Note: the PDK is modified. The flow below ran on IHP SG13G2 with a modified .lib file, in which the cells' delays, pin capacitances and power were randomly rescaled. The results are therefore not those of the original IHP SG13G2. The other PDK files (.lef, .gds, wire RC) are unchanged.

===== config.mk =====
export PLATFORM = ihp-sg13g2
export DESIGN_NAME = light_countdown_display
export DESIGN_NICKNAME = d
export VERILOG_FILES = /design/src/rtl/light_countdown_display_pkg.sv /design/src/rtl/light_countdown_display_seg7_digit_decoder.sv /design/src/rtl/light_countdown_display.sv
export SDC_FILE = /design/constraint.sdc
export NUM_CORES = 1
export LEC_CHECK = 0
export ABC_AREA = 1
export BUFFER_PORTS_ARGS = -buffer_cell sg13g2_buf_2
export CORE_AREA = 20 20 94 97
export CTS_CLUSTER_DIAMETER = 120
export DETAILED_ROUTE_END_ITERATION = 12
export DIE_AREA = 0 0 114 117
export LIB_FILES = /design/modified/sg13g2_stdcell_typ_1p20V_25C.lib
export PLACE_DENSITY_LB_ADDON = 0.25
export SLEW_MARGIN = 10
export SYNTH_ARGS = -nofsm -noshare
export SYNTH_HDL_FRONTEND = slang
export SYNTH_SLANG_ARGS = --single-unit

===== constraint.sdc =====
create_clock -name clk -period 1.9 [get_ports clk]
set_input_delay 0.285 -clock clk [delete_from_list [all_inputs] [get_ports clk]]
set_output_delay 0.285 -clock clk [all_outputs]
set_load 0.01 [all_outputs]

===== src/rtl/light_countdown_display_pkg.sv =====
// Shared constants for the light countdown display: phase times, one-hot light codes,
// and the 7-segment digit table.
package light_countdown_display_pkg;

  localparam int TIME_GREEN_DEF  = 15;
  localparam int TIME_YELLOW_DEF = 3;
  localparam int TIME_RED_DEF    = 18;

  typedef enum logic [2:0] {
    LIGHT_NONE   = 3'b000,
    LIGHT_GREEN  = 3'b001,
    LIGHT_YELLOW = 3'b010,
    LIGHT_RED    = 3'b100
  } light_e;

  localparam logic [6:0] SEG_BLANK = 7'h00;
  localparam logic [6:0] SEG_TABLE [10] = '{
    7'h3F, 7'h06, 7'h5B, 7'h4F, 7'h66, 7'h6D, 7'h7D, 7'h07, 7'h7F, 7'h6F
  };

endpackage


===== src/rtl/light_countdown_display_seg7_digit_decoder.sv =====
// Combinational BCD digit to 7-segment {g..a}, active-high; non-BCD codes blank.
module seg7_digit_decoder
  import light_countdown_display_pkg::*;
(
  input  logic [3:0] digit,
  output logic [6:0] seg
);

  always_comb begin
    seg = SEG_BLANK;
    if (digit < 4'd10) seg = SEG_TABLE[digit];
  end

endmodule


===== src/rtl/light_countdown_display.sv =====
// Countdown of seconds left in the current light phase, shown on two 7-seg digits.
// Optional COUNTDOWN_BLINK_EN: blink the digits during the last few seconds.
module light_countdown_display
  import light_countdown_display_pkg::*;
#(
  parameter int pTIME_GREEN_LIGHT  = TIME_GREEN_DEF,
  parameter int pTIME_YELLOW_LIGHT = TIME_YELLOW_DEF,
  parameter int pTIME_RED_LIGHT    = TIME_RED_DEF,
  parameter int pCNT_WIDTH         = 7
`ifdef COUNTDOWN_BLINK_EN
  , parameter int pBLINK_THRESH    = 3
`endif
) (
  input  logic                  clk,
  input  logic                  rst,
  input  logic                  en,
  input  logic                  sec_tick,
  input  logic                  green_light,
  input  logic                  yellow_light,
  input  logic                  red_light,
  output logic [pCNT_WIDTH-1:0] remain,
  output logic [6:0]            seg_a,
  output logic [6:0]            seg_b,
  output logic                  phase_err
);

  logic [2:0]            light;
  logic [2:0]            prev_light;
  logic                  valid;
  logic                  load;
  logic                  blank;
  logic [pCNT_WIDTH-1:0] load_val;
  logic [3:0]            tens;
  logic [3:0]            units;
  logic [6:0]            dec_a;
  logic [6:0]            dec_b;

  assign light = {red_light, yellow_light, green_light};
  assign valid = (light == LIGHT_GREEN) || (light == LIGHT_YELLOW) || (light == LIGHT_RED);
  assign load  = valid && (light != prev_light);

  always_comb begin
    load_val = '0;
    case (light)
      LIGHT_GREEN:  load_val = pCNT_WIDTH'(pTIME_GREEN_LIGHT);
      LIGHT_YELLOW: load_val = pCNT_WIDTH'(pTIME_YELLOW_LIGHT);
      LIGHT_RED:    load_val = pCNT_WIDTH'(pTIME_RED_LIGHT);
      default:      load_val = '0;
    endcase
  end

  assign tens  = 4'(remain / pCNT_WIDTH'(10));
  assign units = 4'(remain % pCNT_WIDTH'(10));

  seg7_digit_decoder u_dec_a (.digit(tens),  .seg(dec_a));
  seg7_digit_decoder u_dec_b (.digit(units), .seg(dec_b));

`ifdef COUNTDOWN_BLINK_EN
  logic blink_ph;

  // A load restarts the blink cycle so a new phase always starts visible.
  always_ff @(posedge clk or posedge rst) begin
    if (rst)               blink_ph <= 1'b0;
    else if (en) begin
      if (load)            blink_ph <= 1'b0;
      else if (sec_tick)   blink_ph <= ~blink_ph;
    end
  end

  assign blank = blink_ph && (remain != '0) && (remain <= pCNT_WIDTH'(pBLINK_THRESH));
`else
  assign blank = 1'b0;
`endif

  always_ff @(posedge clk or posedge rst) begin
    if (rst) begin
      prev_light <= LIGHT_NONE;
      remain     <= '0;
      phase_err  <= 1'b0;
      seg_a      <= SEG_BLANK;
      seg_b      <= SEG_BLANK;
    end else if (en) begin
      prev_light <= light;
      phase_err  <= !valid;
      // Display follows the registered count/error, so it trails remain by one cycle.
      seg_a <= (phase_err || blank || remain < pCNT_WIDTH'(10)) ? SEG_BLANK : dec_a;
      seg_b <= (phase_err || blank) ? SEG_BLANK : dec_b;
      if (load)
        remain <= load_val;
      else if (valid && sec_tick && remain != '0)
        remain <= remain - 1'b1;
    end
  end

endmodule


===== ihp-sg13g2_excerpts/config.mk =====
# Some lines of ihp-sg13g2/config.mk
# A value set with ?= is a default, which the design's own settings replace.
export DONT_USE_CELLS += \
sg13g2_lgcp_1 \
sg13g2_sighold \
sg13g2_slgcp_1 \
sg13g2_dfrbp_2
export IO_PLACER_V ?= Metal2
export IO_PLACER_H ?= Metal3
export CORE_MARGIN ?= 17.5
export PLACE_DENSITY ?= 0.65
export MIN_ROUTING_LAYER    ?= Metal2
export MAX_ROUTING_LAYER    ?= Metal5

===== ihp-sg13g2_excerpts/tech.lef =====
# Some lines of ihp-sg13g2/lef/sg13g2_tech.lef
LAYER Metal1
  TYPE ROUTING ;
  DIRECTION HORIZONTAL ;
  PITCH 0.42 ;
  WIDTH 0.16 ;
END Metal1
LAYER Metal2
  TYPE ROUTING ;
  DIRECTION VERTICAL ;
  PITCH 0.48 ;
  WIDTH 0.20 ;
END Metal2
LAYER Metal3
  TYPE ROUTING ;
  DIRECTION HORIZONTAL ;
  PITCH 0.42 ;
  WIDTH 0.20 ;
END Metal3
LAYER Metal4
  TYPE ROUTING ;
  DIRECTION VERTICAL ;
  PITCH 0.48 ;
  WIDTH 0.20 ;
END Metal4
LAYER Metal5
  TYPE ROUTING ;
  DIRECTION HORIZONTAL ;
  PITCH 0.42 ;
  WIDTH 0.20 ;
END Metal5
# Some lines of ihp-sg13g2/lef/sg13g2_stdcell.lef
SITE CoreSite
  CLASS CORE ;
  SIZE 0.48 BY 3.78 ;
END CoreSite

===== ihp-sg13g2_excerpts/setRC.tcl =====
# Some lines of ihp-sg13g2/setRC.tcl
# Resistance in kohm and capacitance in pF, per um of wire. Final timing uses extracted values instead.
set_layer_rc -layer Metal2 -resistance 2.53519E-03 -capacitance 1.69121E-04
set_layer_rc -layer Metal3 -resistance 1.54329E-03 -capacitance 1.82832E-04
set_layer_rc -layer Metal4 -resistance 6.31424E-04 -capacitance 1.66454E-04
set_layer_rc -layer Metal5 -resistance 6.84051E-04 -capacitance 8.57431E-05
set_wire_rc -signal -resistance 2.07259E-03 -capacitance 1.73072E-04
set_wire_rc -clock -resistance 2.48603E-03 -capacitance 1.44812E-04

===== ihp-sg13g2_excerpts/modified/cells.lib =====
/* modified .lib: these are not the original PDK's values */
/* An excerpt, not the whole library; the values are the modified ones that the flow read. It holds,
   for a selection of cell families, the type with the most total area after synthesis of the first
   run. Some cells of the worst setup path after layout of the first run are included. Some of that
   path's arcs have their delay table, with only the index points near the path's slews and loads.
   The other tables are samples, cut to their first index points. Everything else is left out. */
/* /design/modified/sg13g2_stdcell_typ_1p20V_25C.lib (modified) */
library (sg13g2_stdcell_typ_1p20V_25C) {
  delay_model : table_lookup;
  capacitive_load_unit (1,pf);
  leakage_power_unit : "1pW";
  time_unit : "1ns";
  voltage_unit : "1V";
  input_threshold_pct_fall : 50;
  input_threshold_pct_rise : 50;
  nom_voltage : 1.2;
  output_threshold_pct_fall : 50;
  output_threshold_pct_rise : 50;
  slew_lower_threshold_pct_fall : 20;
  slew_lower_threshold_pct_rise : 20;
  slew_upper_threshold_pct_fall : 80;
  slew_upper_threshold_pct_rise : 80;
  power_lut_template (POWER_7x7ds1) {
    variable_1 : input_transition_time;
    variable_2 : total_output_net_capacitance;
  }
  lu_table_template (TIMING_DELAY_7x7ds1) {
    variable_1 : input_net_transition;
    variable_2 : total_output_net_capacitance;
  }
  power_lut_template (passive_POWER_7x1ds1) {
    variable_1 : input_transition_time;
  }
  cell (sg13g2_a21oi_1) {
    area : 9.072;
    cell_leakage_power : 106.464;
    pin (Y) {
      direction : "output";
      function : "!((A1*A2)+B1)";
      timing () {
        related_pin : "A1";
        timing_sense : negative_unate;
        timing_type : combinational;
        cell_rise (TIMING_DELAY_7x7ds1) {
          index_1 ("0.0186, 0.0966, 0.174");
          index_2 ("0.001, 0.0234, 0.039");
          values ( \
            "0.0379973, 0.144749, 0.217676", \
            "0.0588447, 0.171041, 0.244311", \
            "0.0702566, 0.193146, 0.267349" \
          );
        }
      }
    }
    pin (A1) {
      direction : "input";
      capacitance : 0.00268239;
      rise_capacitance : 0.00265747;
      fall_capacitance : 0.00270731;
    }
    pin (A2) {
      direction : "input";
      capacitance : 0.00271405;
      rise_capacitance : 0.00275528;
      fall_capacitance : 0.00267281;
    }
    pin (B1) {
      direction : "input";
      capacitance : 0.00256168;
      rise_capacitance : 0.00262443;
      fall_capacitance : 0.00249893;
    }
  }
  cell (sg13g2_and2_1) {
    area : 9.072;
    cell_leakage_power : 126.601;
    pin (X) {
      direction : "output";
      function : "(A*B)";
      timing () {
        related_pin : "A";
        timing_sense : positive_unate;
        timing_type : combinational;
        cell_rise (TIMING_DELAY_7x7ds1) {
          index_1 ("0.0186, 0.0966, 0.174");
          index_2 ("0.001, 0.0234");
          values ( \
            "0.0563529, 0.11482", \
            "0.0837141, 0.143008", \
            "0.101669, 0.161666" \
          );
        }
      }
    }
    pin (A) {
      direction : "input";
      capacitance : 0.00231373;
      rise_capacitance : 0.00231538;
      fall_capacitance : 0.00231207;
    }
    pin (B) {
      direction : "input";
      capacitance : 0.00230787;
      rise_capacitance : 0.00235644;
      fall_capacitance : 0.00225929;
    }
  }
  cell (sg13g2_buf_2) {
    area : 9.072;
    cell_leakage_power : 105.296;
    pin (X) {
      direction : "output";
      function : "A";
      timing () {
        related_pin : "A";
        timing_sense : positive_unate;
        timing_type : combinational;
        cell_rise (TIMING_DELAY_7x7ds1) {
          index_1 ("0.0186, 0.0966, 0.174");
          index_2 ("0.001, 0.0468");
          values ( \
            "0.0712067, 0.160277", \
            "0.118756, 0.209198", \
            "0.149521, 0.241845" \
          );
        }
      }
    }
    pin (A) {
      direction : "input";
      capacitance : 0.00293357;
      rise_capacitance : 0.00298256;
      fall_capacitance : 0.00288458;
    }
  }
  cell (sg13g2_dfrbpq_1) {
    area : 48.9888;
    cell_leakage_power : 245.048;
    pin (Q) {
      direction : "output";
      function : "IQ";
      timing () {
        related_pin : "CLK";
        timing_sense : non_unate;
        timing_type : rising_edge;
        cell_rise (TIMING_DELAY_7x7ds1) {
          index_1 ("0.0186, 0.0966");
          index_2 ("0.001, 0.0234");
          values ( \
            "0.135991, 0.192754", \
            "0.168678, 0.225941" \
          );
        }
      }
    }
    pin (CLK) {
      direction : "input";
      capacitance : 0.0025758;
      rise_capacitance : 0.0027615;
      fall_capacitance : 0.00235916;
      internal_power () {
        rise_power (passive_POWER_7x1ds1) {
          index_1 ("0.0186, 0.0966, 0.174");
          values ( \
            "0.00927931, 0.00895482, 0.008977" \
          );
        }
      }
    }
    pin (D) {
      direction : "input";
      capacitance : 0.00132025;
      rise_capacitance : 0.00131086;
      fall_capacitance : 0.00132964;
    }
    pin (RESET_B) {
      direction : "input";
      capacitance : 0.00473059;
      rise_capacitance : 0.00473983;
      fall_capacitance : 0.00472289;
    }
    ff (IQ,IQN) {
      clear : "RESET_B'";
      clocked_on : "CLK";
      next_state : "D";
    }
  }
  cell (sg13g2_inv_1) {
    area : 5.4432;
    cell_leakage_power : 31.5016;
    pin (Y) {
      direction : "output";
      function : "!(A)";
    }
    pin (A) {
      direction : "input";
      capacitance : 0.00226529;
      rise_capacitance : 0.00230617;
      fall_capacitance : 0.00222441;
    }
  }
  cell (sg13g2_inv_2) {
    area : 7.2576;
    pin (Y) {
      direction : "output";
      function : "!(A)";
      timing () {
        related_pin : "A";
        timing_sense : negative_unate;
        timing_type : combinational;
        cell_fall (TIMING_DELAY_7x7ds1) {
          index_1 ("0.0186, 0.0966, 0.174");
          index_2 ("0.001, 0.0468");
          values ( \
            "0.0176489, 0.0731002", \
            "0.0349025, 0.119594", \
            "0.0438214, 0.154214" \
          );
        }
      }
    }
    pin (A) {
      direction : "input";
      capacitance : 0.00448316;
      rise_capacitance : 0.00456336;
      fall_capacitance : 0.00440295;
    }
  }
  cell (sg13g2_inv_4) {
    area : 10.8864;
    pin (Y) {
      direction : "output";
      function : "!(A)";
      timing () {
        related_pin : "A";
        timing_sense : negative_unate;
        timing_type : combinational;
        cell_fall (TIMING_DELAY_7x7ds1) {
          index_1 ("0.0186, 0.0966");
          index_2 ("0.001, 0.0936, 0.156");
          values ( \
            "0.0165899, 0.0735566, 0.109082", \
            "0.0326199, 0.120031, 0.158677" \
          );
        }
      }
    }
    pin (A) {
      direction : "input";
      capacitance : 0.00886467;
      rise_capacitance : 0.00902362;
      fall_capacitance : 0.00870564;
    }
  }
  cell (sg13g2_nand2_1) {
    area : 7.2576;
    cell_leakage_power : 38.9979;
    pin (Y) {
      direction : "output";
      function : "!(A*B)";
      timing () {
        related_pin : "A";
        timing_sense : negative_unate;
        timing_type : combinational;
        cell_rise (TIMING_DELAY_7x7ds1) {
          index_1 ("0.0186, 0.0966, 0.174");
          index_2 ("0.001, 0.0234");
          values ( \
            "0.016357, 0.0625394", \
            "0.031468, 0.0932494", \
            "0.0390091, 0.117582" \
          );
        }
      }
      internal_power () {
        related_pin : "B";
        rise_power (POWER_7x7ds1) {
          index_1 ("0.0186, 0.0966");
          index_2 ("0.001, 0.0234, 0.039");
          values ( \
            "0.00232096, 0.00249651, 0.00246714", \
            "0.00213945, 0.00233454, 0.00234072" \
          );
        }
      }
    }
    pin (A) {
      direction : "input";
      capacitance : 0.0026262;
      rise_capacitance : 0.00266415;
      fall_capacitance : 0.00258824;
    }
    pin (B) {
      direction : "input";
      capacitance : 0.00271009;
      rise_capacitance : 0.00281739;
      fall_capacitance : 0.00260278;
    }
  }
  cell (sg13g2_nand2_2) {
    area : 10.8864;
    pin (Y) {
      direction : "output";
      function : "!(A*B)";
      timing () {
        related_pin : "B";
        timing_sense : negative_unate;
        timing_type : combinational;
        cell_rise (TIMING_DELAY_7x7ds1) {
          index_1 ("0.0186, 0.0966, 0.174");
          index_2 ("0.001, 0.0468, 0.078");
          values ( \
            "0.0177211, 0.0650338, 0.0963245", \
            "0.0351163, 0.0961229, 0.128369", \
            "0.0440636, 0.120993, 0.156679" \
          );
        }
      }
    }
    pin (A) {
      direction : "input";
      capacitance : 0.00508837;
      rise_capacitance : 0.00517264;
      fall_capacitance : 0.00500412;
    }
    pin (B) {
      direction : "input";
      capacitance : 0.00519895;
      rise_capacitance : 0.0054166;
      fall_capacitance : 0.00498129;
    }
  }
  cell (sg13g2_nor2_1) {
    area : 7.2576;
    cell_leakage_power : 56.388;
    pin (Y) {
      direction : "output";
      function : "!(A+B)";
    }
    pin (A) {
      direction : "input";
      capacitance : 0.00228051;
      rise_capacitance : 0.00225914;
      fall_capacitance : 0.00230189;
    }
    pin (B) {
      direction : "input";
      capacitance : 0.00218929;
      rise_capacitance : 0.00224458;
      fall_capacitance : 0.00213401;
    }
  }
  cell (sg13g2_nor2b_2) {
    area : 12.7008;
    pin (Y) {
      direction : "output";
      function : "!(A+!B_N)";
      timing () {
        related_pin : "A";
        timing_sense : negative_unate;
        timing_type : combinational;
        cell_rise (TIMING_DELAY_7x7ds1) {
          index_1 ("0.0186, 0.0966, 0.174");
          index_2 ("0.001, 0.0468");
          values ( \
            "0.0270353, 0.146888", \
            "0.0451487, 0.177974", \
            "0.0542988, 0.207523" \
          );
        }
      }
    }
    pin (A) {
      direction : "input";
      capacitance : 0.00425374;
      rise_capacitance : 0.00437098;
      fall_capacitance : 0.0041365;
    }
    pin (B_N) {
      direction : "input";
      capacitance : 0.00201035;
      rise_capacitance : 0.00204376;
      fall_capacitance : 0.00197694;
    }
  }
  cell (sg13g2_o21ai_1) {
    area : 9.072;
    cell_leakage_power : 70.9184;
    pin (Y) {
      direction : "output";
      function : "!((A1+A2)*B1)";
      timing () {
        related_pin : "A1";
        timing_sense : negative_unate;
        timing_type : combinational;
        cell_rise (TIMING_DELAY_7x7ds1) {
          index_1 ("0.0186, 0.0966");
          index_2 ("0.001, 0.0234");
          values ( \
            "0.0721888, 0.241517", \
            "0.102976, 0.276515" \
          );
        }
      }
      internal_power () {
        related_pin : "B1";
        rise_power (POWER_7x7ds1) {
          index_1 ("0.0186, 0.0966, 0.174");
          index_2 ("0.001, 0.0234");
          values ( \
            "0.00146722, 0.00191215", \
            "0.00133435, 0.00170767", \
            "0.00146281, 0.00158234" \
          );
        }
      }
    }
    pin (A1) {
      direction : "input";
      capacitance : 0.00316926;
      rise_capacitance : 0.00325633;
      fall_capacitance : 0.00308218;
    }
    pin (A2) {
      direction : "input";
      capacitance : 0.00314016;
      rise_capacitance : 0.00331589;
      fall_capacitance : 0.00296444;
    }
    pin (B1) {
      direction : "input";
      capacitance : 0.00301705;
      rise_capacitance : 0.00310164;
      fall_capacitance : 0.00293246;
    }
  }
  cell (sg13g2_or2_1) {
    area : 9.072;
    pin (X) {
      direction : "output";
      function : "(A+B)";
      timing () {
        related_pin : "B";
        timing_sense : positive_unate;
        timing_type : combinational;
        cell_fall (TIMING_DELAY_7x7ds1) {
          index_1 ("0.0186, 0.0966");
          index_2 ("0.001, 0.0234");
          values ( \
            "0.0851561, 0.149287", \
            "0.116797, 0.181785" \
          );
        }
      }
    }
    pin (A) {
      direction : "input";
      capacitance : 0.00229594;
      rise_capacitance : 0.00228715;
      fall_capacitance : 0.00230472;
    }
    pin (B) {
      direction : "input";
      capacitance : 0.00213632;
      rise_capacitance : 0.00218453;
      fall_capacitance : 0.0020881;
    }
  }
  cell (sg13g2_or2_2) {
    area : 10.8864;
    cell_leakage_power : 80.6971;
    pin (X) {
      direction : "output";
      function : "(A+B)";
    }
    pin (A) {
      direction : "input";
      capacitance : 0.00228416;
      rise_capacitance : 0.00227326;
      fall_capacitance : 0.00229507;
    }
    pin (B) {
      direction : "input";
      capacitance : 0.00212378;
      rise_capacitance : 0.00217251;
      fall_capacitance : 0.00207503;
    }
  }
  cell (sg13g2_xnor2_1) {
    area : 14.5152;
    cell_leakage_power : 114.913;
    pin (Y) {
      direction : "output";
      function : "!(A^B)";
      timing () {
        related_pin : "A";
        timing_sense : non_unate;
        timing_type : combinational;
        cell_rise (TIMING_DELAY_7x7ds1) {
          index_1 ("0.0186, 0.0966, 0.174");
          index_2 ("0.001, 0.0234");
          values ( \
            "0.0522203, 0.178958", \
            "0.0786603, 0.20984", \
            "0.0950853, 0.236512" \
          );
        }
      }
    }
    pin (A) {
      direction : "input";
      capacitance : 0.00483474;
      rise_capacitance : 0.00486328;
      fall_capacitance : 0.0048062;
    }
    pin (B) {
      direction : "input";
      capacitance : 0.00437595;
      rise_capacitance : 0.00439426;
      fall_capacitance : 0.00435763;
    }
  }
}

(results with the modified .lib)
# After elaboration in Yosys (flattened, before gate mapping)
# Memory sizes are Yosys's and may differ from the RTL's.
# Index checks and enable logic that the tools add are counted.
# classes
n_eq_ne,4
div,2
n_reduce_logical,10
add_sub_neg,1
magnitude_cmp,5
n_bitwise,2
muxes,11
# ops
op,n
7-bit two-way mux,10
5-bit case mux with 3 select lines,1
5-bit >= comparator (second input constant),2
4-bit NOT with 5-bit output,2
4-bit < comparator (second input constant),2
7-bit by 4-bit divider with 7-bit output (second input constant),1
7-bit by 4-bit < comparator with 1-bit output (second input constant),1
7-bit by 4-bit modulo with 7-bit output (second input constant),1
7-bit nonzero test,1
7-bit by 1-bit subtractor with 7-bit output (second input constant),1
3-bit by 1-bit equality test with 1-bit output (second input constant),1
3-bit by 2-bit equality test with 1-bit output (second input constant),1
3-bit equality test (second input constant),1
1-bit logical AND,3
1-bit logical OR,3
3-bit != test,1
2-bit AND reduction,1
2-bit nonzero test,1
1-bit logical NOT,1
# word_totals
regBits,25
mem_count,2
output_inout_bits,22
input_bits,7
mem_bits_ro,224
elab_cells,42
# mem_list
name,words,word_bits,rd,rd_clocked_by_memory_dff,write_ports,line_no,source
(name not given),16,7,1,0,0,light_countdown_display_seg7_digit_decoder.sv:11,if (digit < 4'd10) seg = SEG_TABLE[digit];
(name not given),16,7,1,0,0,light_countdown_display_seg7_digit_decoder.sv:11,

# Depth between registers and ports, before layout
# Gate-level depths: netlist of the first run.
# depth
word_depth,7
ltp_mapped,24
mapped_depth_nobuf,24

# Cells and area by module
# Synthesis of the first run repeated with hierarchy kept, for this count alone.
# hier_totals
cells_unflattened,242
hier_area_um2,3086.2
# modules_own_cells
module,area_each_um2,seq_area_each_um2,cells_each,n_inst
light_countdown_display,2589.1,1224.7,184,1
seg7_digit_decoder at u_dec_b,264.9,0.0,30,1
seg7_digit_decoder at u_dec_a,232.2,0.0,28,1

# Worst setup path after synthesis of the first run
# Ideal clock, no wire load.
# synth_timing
path_kind,flip-flop to flip-flop
from,reg remain[4]
to,reg seg_b[5]
stages_incl_launch_ff,20
n_path_buf,0
setup_slack_ns,0.736
arrival_ns,1.063
t_required_ns,1.800
setup_ns,0.100
cell_sequence,dfrbpq_1 inv_2 nand3_1 nand3_1 nand2_2 nand2_2 nand2_2 nand3_1 or2_1 nand3_1 nand3_1 nand2b_2 nand2_2 nand2_2 nand2_2 inv_4 nor2b_2 nand2b_1 nand2_1 nand2_2
# synth_between
elab_chain_cells,7
# synth_lines
element,line_no,source
start: declaration,light_countdown_display.sv:21,"output logic [pCNT_WIDTH-1:0] remain,"
start signal: assignment,light_countdown_display.sv:89,remain <= load_val;
start signal: assignment,light_countdown_display.sv:91,remain <= remain - 1'b1;
7-bit by 4-bit modulo with 7-bit output (*),light_countdown_display.sv:53,assign units = 4'(remain % pCNT_WIDTH'(10));
4-bit NOT with 5-bit output (not written as such),light_countdown_display_seg7_digit_decoder.sv:11,
memory read 16 x 7 bit,--,
7-bit two-way mux (not written as such) (2 in a row),light_countdown_display_seg7_digit_decoder.sv:11,
7-bit two-way mux (*),light_countdown_display_seg7_digit_decoder.sv:11,
7-bit two-way mux (*),light_countdown_display.sv:87,seg_b <= (phase_err || blank) ? SEG_BLANK : dec_b;
end signal: assignment,light_countdown_display.sv:87,
end: declaration,light_countdown_display.sv:23,"output logic [6:0] seg_b,"
# Mark *: on every way between the ends. The rest lies on a longest branch, timed or not. The select of a mux whose other input is x is not followed.
# A chain may end at the register's enable or synchronous reset.

# Final worst setup path of the first run
# layout_timing
from,reg remain[6]
to,reg seg_b[6]
# The elaborated chain is that of the path after synthesis.

# Cells and area after synthesis of the first run, for the excerpt's cell types
# synth_cell_usage
cell_type,n,total_area_um2
dfrbpq_1,25,1224.7
nand2_1,48,348.4
nand2_2,18,196.0
o21ai_1,20,181.4
inv_1,28,152.4
a21oi_1,13,117.9
nor2_1,14,101.6
xnor2_1,5,72.6
nor2b_2,3,38.1
inv_2,3,21.8
inv_4,2,21.8
buf_2,2,18.1
or2_2,1,10.9
and2_1,1,9.1
or2_1,1,9.1
other types (12),38,368.2
all cells,222,2892.0

# Slew, load and delay along the final worst setup path of the first run
# Loads are pin plus wire capacitance. Wire resistance can move a delay away from a plain table lookup.
# layout_path_start
path_kind,flip-flop to flip-flop
launch_clk_at_ns,0.2613
# layout_path_arcs
cell_type,arc,edges,wire_delay_in_ns,in_slew_ns,fanout,load_pF,arc_delay_ns
dfrbpq_1,CLK->Q,rise->rise,0.0000,0.0650,5,0.0232,0.2117
inv_2,A->Y,rise->fall,0.0002,0.0872,4,0.0167,0.0605
nand2_2,A->Y,fall->rise,0.0001,0.0433,2,0.0065,0.0253
nand3_1,C->Y,rise->fall,0.0000,0.0279,2,0.0084,0.0755
nand2_2,A->Y,fall->rise,0.0000,0.0657,2,0.0094,0.0334
nand2_2,A->Y,rise->fall,0.0001,0.0283,8,0.0335,0.0743
nand2_2,A->Y,fall->rise,0.0001,0.0790,3,0.0110,0.0384
nand3_1,A->Y,rise->fall,0.0001,0.0303,2,0.0081,0.0658
or2_1,B->X,fall->fall,0.0000,0.0643,3,0.0113,0.1333
nand3_1,A->Y,fall->rise,0.0001,0.0508,4,0.0190,0.0669
nand3_1,A->Y,rise->fall,0.0003,0.0684,2,0.0084,0.0775
nand2b_2,A_N->Y,fall->fall,0.0001,0.0690,3,0.0129,0.0979
nand2_2,B->Y,fall->rise,0.0001,0.0440,3,0.0123,0.0361
nand2_2,A->Y,rise->fall,0.0002,0.0296,1,0.0059,0.0301
nand2_2,A->Y,fall->rise,0.0000,0.0284,1,0.0094,0.0255
inv_4,A->Y,rise->fall,0.0000,0.0252,2,0.0087,0.0229
nor2b_2,A->Y,fall->rise,0.0001,0.0142,2,0.0070,0.0415
nand2b_1,B->Y,rise->fall,0.0000,0.0410,1,0.0034,0.0395
nand2_1,A->Y,fall->rise,0.0000,0.0258,1,0.0058,0.0279
nand2_2,A->Y,rise->fall,0.0000,0.0294,1,0.0021,0.0239
# layout_capture
arrival_ns,1.4710
t_required_ns,2.0663
setup_slack_ns,0.5953

(results with the modified .lib)
==> flow_metrics.tcl, run 1 <==
set metrics [dict create \
    synth_top_area_cell "dfrbpq_1" \
    path_clk_slew_ps 60 \
    reg2reg_from "remain[6]$_DFFE_PP0P_" \
    setup_viol 0 \
    drt_iter0_drc 53 \
    die_y_microns 117 \
    crit_path_end_kind "register" \
    synthToLayoutAreaGrowth_pct 12.4 \
    ys_types 27 \
    slew_viol_final 0 \
    syn-num-nets 229 \
    ys_seq_area_share_pct 42.3 \
    maxCapViolCount 0 \
    crit_fanout 8 \
    die_x_microns 114 \
    metal3WireLength_microns 2120 \
    grt_remaining_overflow 0 \
    post-route-cell-area_sq_mm 0.00325 \
    grt_use_total_pct 5.50 \
    cts_resized 0 \
    startpoint_type "register" \
    start_util_pct 54.8 \
    io_buffers 28 \
    dpl.hpwl_microns 4060 \
    finalSetupTns_ps 0 \
    fin_crit_ps 1300 \
    seqCellArea_sq_mm 0.00122 \
    cts_setup_buffers 0 \
    outcome "finished, final reports clean" \
    multi_input_area_sq_mm 0.00144 \
    cts_sinks 25 \
    wl_metal2_microns 2670 \
    cp.required_ps 2070 \
    worst_pin_slew_ps 290 \
    hold_violations 0 \
    n_antenna_cell 0 \
    cts_tree "done" \
    io_pins 29 \
    yosysWarnings 1 \
    synth.avg_cell_area_sq_um 13.0 \
    reg2reg_slack_ps 600 \
    worstRegToRegCells 19 \
    synth_ff_type "dfrbpq_1" \
    antenna_found_initial 0 \
    dr.pass1.iters 4 \
    whs_path_depth 2 \
    worstHoldStart "seg_b[3]$_DFFE_PP0P_" \
    taps 0 \
    grt_max_degree 9 \
    core.rowCount 19 \
    vias_per_cell 5.51 \
    syn_inst 222 \
    ys_seq_elements 25 \
    num_vias 1432 \
    critPathKind "reg2reg" \
    drv_fanout 0 \
    max_clock_freq_mhz 766 \
    synth_top_area_share_pct 42.3 \
    layout_worst_path_cycle_share_pct 68.7 \
    layout-drive-gt1-share_pct 24.2 \
    grt_pass1_wl_microns 8300 \
    core_area_sq_mm 0.00527 \
    hp-class "reg2reg" \
    cts_root_buf "buf_4" \
    cts-buffers-inserted 5 \
    min_to "seg_b[3]$_DFFE_PP0P_" \
    postRouteAntennaNets 0 \
    ys_top_cells_by_area "dfrbpq_1 (42%), nand2_1 (12%), nand2_2 (6.8%), o21ai_1 (6.3%), nand3_1 (5.3%)" \
    relSlewSlack_pct 88.4 \
    r2r-end "seg_b[6]$_DFFE_PP0P_" \
    layout.nets 266 \
    clock_latency_ps 260 \
    dieArea_sq_mm 0.0133 \
    arrival_ps 1470 \
    rsz0062_at_grt "false" \
    metal4_length_microns 145 \
    placed_cell_area_sq_mm 0.00316 \
    skew_ps 9.73 \
    drt_wl_total_microns 4940 \
    power.total_uw 2600 \
    clockBufferDepth 2 \
    grt_pass1_vias 1440 \
    cellPowerDensity_mw_per_mm2 798 \
    htreeDepth 2 \
    drc_errors 0 \
    place.gp.congestion 0.493 \
    wl_per_cell_microns 19.0 \
    cts_hold_buffers 0 \
    fillers 299 \
    syn_area_sq_mm 0.00289 \
    ir_drop_mv 9.01 \
    p_leak_uw 0.0880 \
]
cell usage after synthesis (3+ instances only):
library cell	count
a21oi_1	13
a22oi_1	3
dfrbpq_1	25
inv_1	28
inv_2	3
nand2_1	48
nand2_2	18
nand2b_1	5
nand3_1	17
nor2_1	14
nor2b_2	3
o21ai_1	20
xnor2_1	5
cell families (layout without fill, tap and decap cells):
group / after synthesis / after routing / share of synthesized area, %
buffers and inverters: 37 / 75 / 7.90
and+or+nand+nor: 117 / 117 / 34.8
xor gates and xnor gates: 5 / 5 / 2.51
DFF: 25 / 25 / 42.3
AOI/OAI and AO/OA: 38 / 38 / 12.4
registers in the layout (all words and copies together), names as in the netlist:
signal,cells
seg_a,7
seg_b,7
phase_err,1
remain,7
prev_light,3
cells in the final DEF, fill, tap and decap left out, types with 9 or more instances in the layout:
cell / n
nor2_1: 14
buf_1: 9
nand2_2: 18
buf_2: 28
nand2_1: 48
dfrbpq_1: 25
inv_1: 28
o21ai_1: 20
a21oi_1: 13
nand3_1: 17
worst max-delay path by stage:
stage	start	to	cells after the start
after floorplan	remain[4]$_DFFE_PP0P_	seg_b[5]$_DFFE_PP0P_	19
after global placement	green_light	remain[1]$_DFFE_PP0P_	11
after detailed placement	green_light	remain[2]$_DFFE_PP0P_	11
after CTS	remain[4]$_DFFE_PP0P_	seg_b[6]$_DFFE_PP0P_	19
after global routing	remain[6]$_DFFE_PP0P_	seg_b[6]$_DFFE_PP0P_	19
final	remain[6]$_DFFE_PP0P_	seg_b[6]$_DFFE_PP0P_	19
layout make-up:
cell class	count	share of cell area [%]
Multi-Input combinational cell	160	44.3
Sequential cell	25	37.7
Timing Repair Buffer	34	9.15
Inverter	33	6.03
Clock buffer	8	2.90
stage by stage:
step	hold WS [ps]	worst slack, ps	utilization, %	std cells
after global routing	235	447	61.6	260
final	240	595	61.6	260
after floorplan	234	736	-	222
after global placement	228	592	59.9	252
after detailed placement	227	536	59.9	252
after CTS	238	609	61.6	260
layer usage:
metal / GRT usage (%) / vias to the layer above / share of wire (%)
Metal1: - / 803 / -
Metal2: 13.9 / 604 / 54
Metal3: 8.57 / 25 / 43
Metal4: 0 / 0 / 2.9
Metal5: 0 / - / 0
report_power, final:
group          switching, uW  internal, uW  total, uW
registers               93.3           803        896
clock network            113           111        224
logic                    780           696       1480
critical path: stages (launching register included):
cell	delay, ps
dfrbpq_1	210
inv_2	60
nand2_2	30
nand3_1	80
nand2_2	30
nand2_2	70
nand2_2	40
nand3_1	70
or2_1	130
nand3_1	70
nand3_1	80
nand2b_2	100
nand2_2	40
nand2_2	30
nand2_2	30
inv_4	20
nor2b_2	40
nand2b_1	40
nand2_1	30
nand2_2	20
Power figures use the tool's default switching activity.
==> run 2, diff against run 1 <==
ABC_AREA = 0   (was 1)
CORE_AREA = 20 20 102 105   (was 20 20 94 97)
DIE_AREA = 0 0 122 125   (was 0 0 114 117)
clock period = 1.2 ns   (was 1.9 ns; I/O delays follow)
(results with the modified .lib)
==> run 2 against run 1 <==
Effect of this change: cell area increased by 31%; combinational power increased by 57%; first-iteration DRC count grew to 3.8 times the previous value; die area rose by 14%; clock power is 59% higher; largest cell class unchanged; clock skew down 4.5 ps; sequential share of layout area decreased by 8.7 points; largest power group unchanged; global-route usage rose by 1.3 points; the flow now finishes with violations (setup timing); critical path type unchanged; synthesized area grew 19%; clock-buffer cell count stayed put.
==> flow_metrics.tcl, run 2 <==
set metrics [dict create \
    dr.pass1.iters 4 \
    arrival_ps 1380 \
    p_leak_uw 0.103 \
    slew_viol_final 0 \
    hold_violations 0 \
    place.gp.congestion 0.494 \
    grt_remaining_overflow 0 \
    layout-drive-gt1-share_pct 20.1 \
    placed_cell_area_sq_mm 0.00397 \
    vias_per_cell 6.10 \
    ys_types 30 \
    setup_viol 5 \
    clock_latency_ps 260 \
    hp-class "in2reg" \
    grt_pass1_wl_microns 11800 \
    dieArea_sq_mm 0.0153 \
    clockBufferDepth 2 \
    ys_seq_elements 25 \
    synth_ff_type "dfrbpq_1" \
    fin_ws_ps -34.2 \
    postRouteAntennaNets 0 \
    core_area_sq_mm 0.00648 \
    drt_iter0_drc 204 \
    cts_tree "done" \
    rsz0062_at_grt "true" \
    synth_top_area_share_pct 35.6 \
    worst_pin_slew_ps 324 \
    n_antenna_cell 0 \
    htreeDepth 2 \
    core.rowCount 21 \
    relSlewSlack_pct 87.1 \
    layout_common_cells "buf_1 (51), o21ai_1 (47), buf_2 (41)" \
    critPathKind "reg2reg" \
    wl_per_cell_microns 21.0 \
    syn_inst 254 \
    post-route-cell-area_sq_mm 0.00426 \
    synthTopCellsByCount "o21ai_1 (47), nor2_1 (26), dfrbpq_1 (25)" \
    yosysWarnings 1 \
    dpl.hpwl_microns 5770 \
    cts_sinks 25 \
    layout_commonest_cell "buf_1" \
    maxCapViolCount 0 \
    ys_top_cells_by_area "dfrbpq_1 (36%), o21ai_1 (12%), nor2_1 (5.5%), nand2_1 (4.4%), a21oi_1 (4.2%)" \
    violations "setup timing" \
    cts_hold_buffers 0 \
    syn_area_sq_mm 0.00344 \
    drc_errors 0 \
    crit_path_end_kind "register" \
    reg.largest.list "remain: 7 flops, seg_a: 7 flops, seg_b: 7 flops" \
    grt_use_total_pct 6.75 \
    cellPowerDensity_mw_per_mm2 962 \
    synthToLayoutAreaGrowth_pct 23.7 \
    path_clk_slew_ps 60 \
    cts_root_buf "buf_4" \
    drt_wl_total_microns 7240 \
    io_pins 29 \
    ys_seq_area_share_pct 35.6 \
    max_clock_freq_mhz 810 \
    layout_worst_path_cycle_share_pct 103 \
    finalSetupTns_ps -67.8 \
    drv_fanout 0 \
    fin_hold_ws_ps 116 \
    synth.most_common_cell "o21ai_1" \
    synth_top_area_cell "dfrbpq_1" \
    start_util_pct 53.1 \
    taps 0 \
    die_x_microns 122 \
    antenna_found_initial 0 \
    outcome "finished, violations left" \
    fillers 344 \
    num_vias 2097 \
    startpoint_type "register" \
    cp.required_ps 1350 \
    synth.avg_cell_area_sq_um 13.5 \
    skew_ps 5.25 \
    cts-buffers-inserted 5 \
    ir_drop_mv 9.07 \
    grt_pass1_vias 2025 \
    multi_input_area_sq_mm 0.00194 \
    fin_crit_ps 1230 \
    layout.nets 350 \
    seqCellArea_sq_mm 0.00123 \
    die_y_microns 125 \
    io_buffers 28 \
    syn-num-nets 261 \
    grt_max_degree 9 \
    crit_fanout 8 \
]
## run 2: changes by cell type after synthesis, moves of 6 or more
cell,before,now
nand2_2,18,0
inv_1,28,15
nand2_1,48,21
nor2_1,14,26
and2_1,1,9
o21ai_1,20,47
a221oi_1,1,7
nor3_1,2,12
nand3_1,17,11
## run 2: final timing paths
check | cells after the start | startpoint | slack [ps] | end
max reg2reg | 8 | remain[3]$_DFFE_PP0P_ | -30 | seg_b[1]$_DFFE_PP0P_
min reg2reg | 2 | seg_b[0]$_DFFE_PP0P_ | 260 | seg_b[0]$_DFFE_PP0P_
max | 8 | remain[3]$_DFFE_PP0P_ | -30 | seg_b[1]$_DFFE_PP0P_
max in group asynchronous | 3 | rst | 600 | remain[0]$_DFFE_PP0P_
min | 3 | red_light | 120 | prev_light[2]$_DFFE_PP0P_
min in group asynchronous | 2 | rst | 240 | seg_b[1]$_DFFE_PP0P_
## run 2: final cells by class
cell class / instances / share of cell area, %
multi-input cells: 198 / 45.5
flip-flops and latches: 25 / 29.0
repair buffers: 97 / 21.1
inverters: 16 / 2.13
clock buffers: 8 / 2.22
## run 2: worst max-delay path, stage by stage, from the launching register on
cell and delay, ps:
dfrbpq_2 190, buf_2 170, nand2b_1 100, nor2_1 40
o21ai_1 110, o21ai_1 200, buf_1 150, and2_1 70
a221oi_1 100
## run 2: logic make-up after synthesis
logic type	synth area share, %
multiplexers	2.11
XOR/XNOR	3.38
flip-flops	35.6
AO/OA/AOI/OAI	23.7
AND/OR/NAND/NOR	26.3
buffers and inverters	8.97
## run 2: repair_timing
item / 4_1_cts / 5_1_grt
resized for setup: 11 / 14
endpoints found under the setup margin: 15 / 21
pin swaps: 6 / 9
setup buffers: 0 / 9
## run 2: metrics by stage
| stage | std cells | utilization (%) | power (uW) | setup WS [ps] |
|---|---|---|---|---|
| 6_report | 344 | 65.7 | 4090 | -34.2 |
| 5_1_grt | 344 | 65.7 | 4410 | -123 |
| 4_1_cts | 335 | 63.6 | 3930 | -17.3 |
| 3_5_place_dp | 327 | 61.2 | 3470 | -53.8 |
| 3_3_place_gp | 327 | 61.2 | 3430 | -31.2 |
| 2_1_floorplan | 254 | - | 2810 | 72.8 |
## run 2: routing by layer
layer | up-vias | routed length (microns) | part of all wire (%) | track usage [%]
Metal3 | 83 | 3160 | 44 | 10.3
Metal1 | 1086 | - | - | -
Metal2 | 928 | 3560 | 49 | 16.9
Metal5 | - | 0 | 0 | 0
Metal4 | 0 | 519 | 7.2 | 0.425
## run 2: power breakdown
| group | internal (uW) | total (uW) | switching, uW |
|---|---|---|---|
| sequential | 1260 | 1410 | 151 |
| combinational | 1150 | 2330 | 1180 |
| clock | 176 | 356 | 180 |
| total | 2590 | 4090 | 1510 |
==> run 3, diff against run 2 <==
CORE_AREA = 18 18 86 138   (was 20 20 102 105)
DIE_AREA = 0 0 104 156   (was 0 0 122 125)
(results with the modified .lib)
==> run 3 against run 2 <==
Effect of this change: fmax shrank 3.8%; sequential cell count unchanged; cell area is 0.98% higher; highest routed layer unchanged; sequential share of layout area down 0.28 points; worst setup slack lost 49 ps; hold slack gained 39 ps; die area grew 6.4%; the flow still finishes with violations (setup timing); clock-buffer cell count unchanged; first-iteration DRC count down 13%; power is 0.56% higher; critical path type unchanged.
==> flow_metrics.tcl, run 3 (same netlist as run 2, synthesis figures left out) <==
set metrics [dict create \
    outcome "finished, violations left" \
    violations "setup timing" \
    drt_iter0_drc 177 \
    p_leak_uw 0.156 \
    antenna_found_initial 0 \
    slew_viol_final 0 \
    setup_viol 9 \
    crit_path_top_delay_cell "o21ai_1" \
    io_buffers 28 \
    dp_slack_ps -83.4 \
    crit_fanout 8 \
    cp.required_ps 1350 \
    start_util_pct 43.4 \
    synthToLayoutAreaGrowth_pct 24.9 \
    arrival_ps 1440 \
    crit_path_end_kind "register" \
    io_pins 29 \
    grt_remaining_overflow 0 \
    place.gp.congestion 0.473 \
    fin_hold_ws_ps 156 \
    dieArea_sq_mm 0.0162 \
    clockBufferDepth 2 \
    layout-drive-gt1-share_pct 18.4 \
    layout.nets 360 \
    cpMostUsedCell "o21ai_1" \
    drv_fanout 0 \
    die_x_microns 104 \
    drt_wl_total_microns 7860 \
    maxCapViolCount 0 \
    taps 0 \
    path_cells "nor2_2 > mux2_1 > a221oi_1 > o21ai_1 > buf_1 > and3_1 > o21ai_1" \
    hp-class "in2reg" \
    path_clk_slew_ps 60 \
    die_y_microns 156 \
    core.rowCount 31 \
    core_area_sq_mm 0.00793 \
    htreeDepth 2 \
    grt_pass1_vias 2097 \
    fillers 501 \
    worst_pin_slew_ps 341 \
    num_vias 2155 \
    layout_worst_path_cycle_share_pct 107 \
    skew_ps 4.62 \
    fin_ws_ps -83.1 \
    max_clock_freq_mhz 779 \
    wl_per_cell_microns 22.2 \
    rsz0062_at_grt "true" \
    fin_crit_ps 1280 \
    cpPeakStageDelay_ps 310 \
    cts-buffers-inserted 5 \
    cellPowerDensity_mw_per_mm2 958 \
    cts_root_buf "buf_4" \
    reg.largest.list "remain: 7 flops, seg_a: 7 flops, seg_b: 7 flops" \
    layout_common_cells "buf_1 (64), o21ai_1 (47), buf_2 (40)" \
    grt_pass1_wl_microns 13000 \
    clock_latency_ps 250 \
    layout_commonest_cell "buf_1" \
    dr.pass1.iters 4 \
    n_antenna_cell 0 \
    seqCellArea_sq_mm 0.00123 \
    multi_input_area_sq_mm 0.00193 \
    postRouteAntennaNets 0 \
    ir_drop_mv 14.4 \
    critPathKind "reg2reg" \
    grt_use_total_pct 7.09 \
    cts_tree "done" \
    hold_violations 0 \
    drc_errors 0 \
    grt_max_degree 9 \
    vias_per_cell 6.09 \
    cts_sinks 25 \
    relSlewSlack_pct 86.4 \
    dpl.hpwl_microns 6420 \
    startpoint_type "register" \
]
-- run 3: cell count changes in the layout (fill, tap and decap cells not counted) --
cell | previous run | this run
buf_2 | 41 | 40
nand2b_1 | 6 | 7
buf_1 | 51 | 64
nand2b_2 | 1 | 0
buf_4 | 6 | 5
buf_8 | 7 | 6
-- run 3: worst max-delay path, delay by kind of cell, from the launching register on --
| family | cells | cell delay, ps |
|---|---|---|
| buffers and inverters | 1 | 180 |
| multiplexers | 1 | 150 |
| AO/OA/AOI/OAI | 3 | 450 |
| flip-flops | 1 | 200 |
| AND/OR/NAND/NOR | 2 | 200 |
-- run 3: timing repair --
action	CTS	global route
endpoints found under the setup margin	19	21
setup buffers	7	1
hold buffers	0	0
resized for setup	11	8
endpoints found under the hold margin	0	0
pin swaps	3	2
-- run 3: final timing paths --
kind / to / from / slack, ps / depth (start not counted)
worst max-delay path: seg_b[6]$_DFFE_PP0P_ / remain[6]$_DFFE_PP0P_ / -80 / 7
worst min-delay path: prev_light[2]$_DFFE_PP0P_ / red_light / 160 / 3
worst max register to register: seg_b[6]$_DFFE_PP0P_ / remain[6]$_DFFE_PP0P_ / -80 / 7
worst min register to register: seg_a[3]$_DFFE_PP0P_ / seg_a[3]$_DFFE_PP0P_ / 260 / 2
max in group asynchronous: seg_b[5]$_DFFE_PP0P_ / rst / 610 / 3
min in group asynchronous: seg_b[4]$_DFFE_PP0P_ / rst / 220 / 2
-- run 3: cell type report --
type	count	area share, %
Clock buffer	8	2.20
Timing Repair Buffer	107	22.0
Sequential cell	25	28.7
Multi-Input combinational cell	198	45.0
Inverter	16	2.11
-- run 3: metrics by stage --
stage,util [%],total power [uW],area (sq um),TNS [ps],cells
finish,54.2,4120,4300,-264,354
global route,54.2,4450,4300,-1910,354
CTS,53.7,4080,4260,-167,353
detailed placement,51.3,3610,4070,-636,338
global placement,51.3,3590,4070,-389,338
floorplan,-,2810,3440,0,254
-- run 3: layer usage --
metal / wire length, microns / part of all wire [%] / vias to the layer above / GRT usage [%]
Metal1: - / - / 1109 / -
Metal2: 4610 / 59 / 956 / 21.4
Metal3: 2660 / 34 / 90 / 8.41
Metal4: 588 / 7.5 / 0 / 0.394
Metal5: 0 / 0 / - / 0
-- run 3: report_power, final --
group          switching [uW]  total [uW]  internal (uW)
logic                    1210        2340           1130
clock network             180         356            176
registers                 160        1420           1260
total                    1550        4120           2570
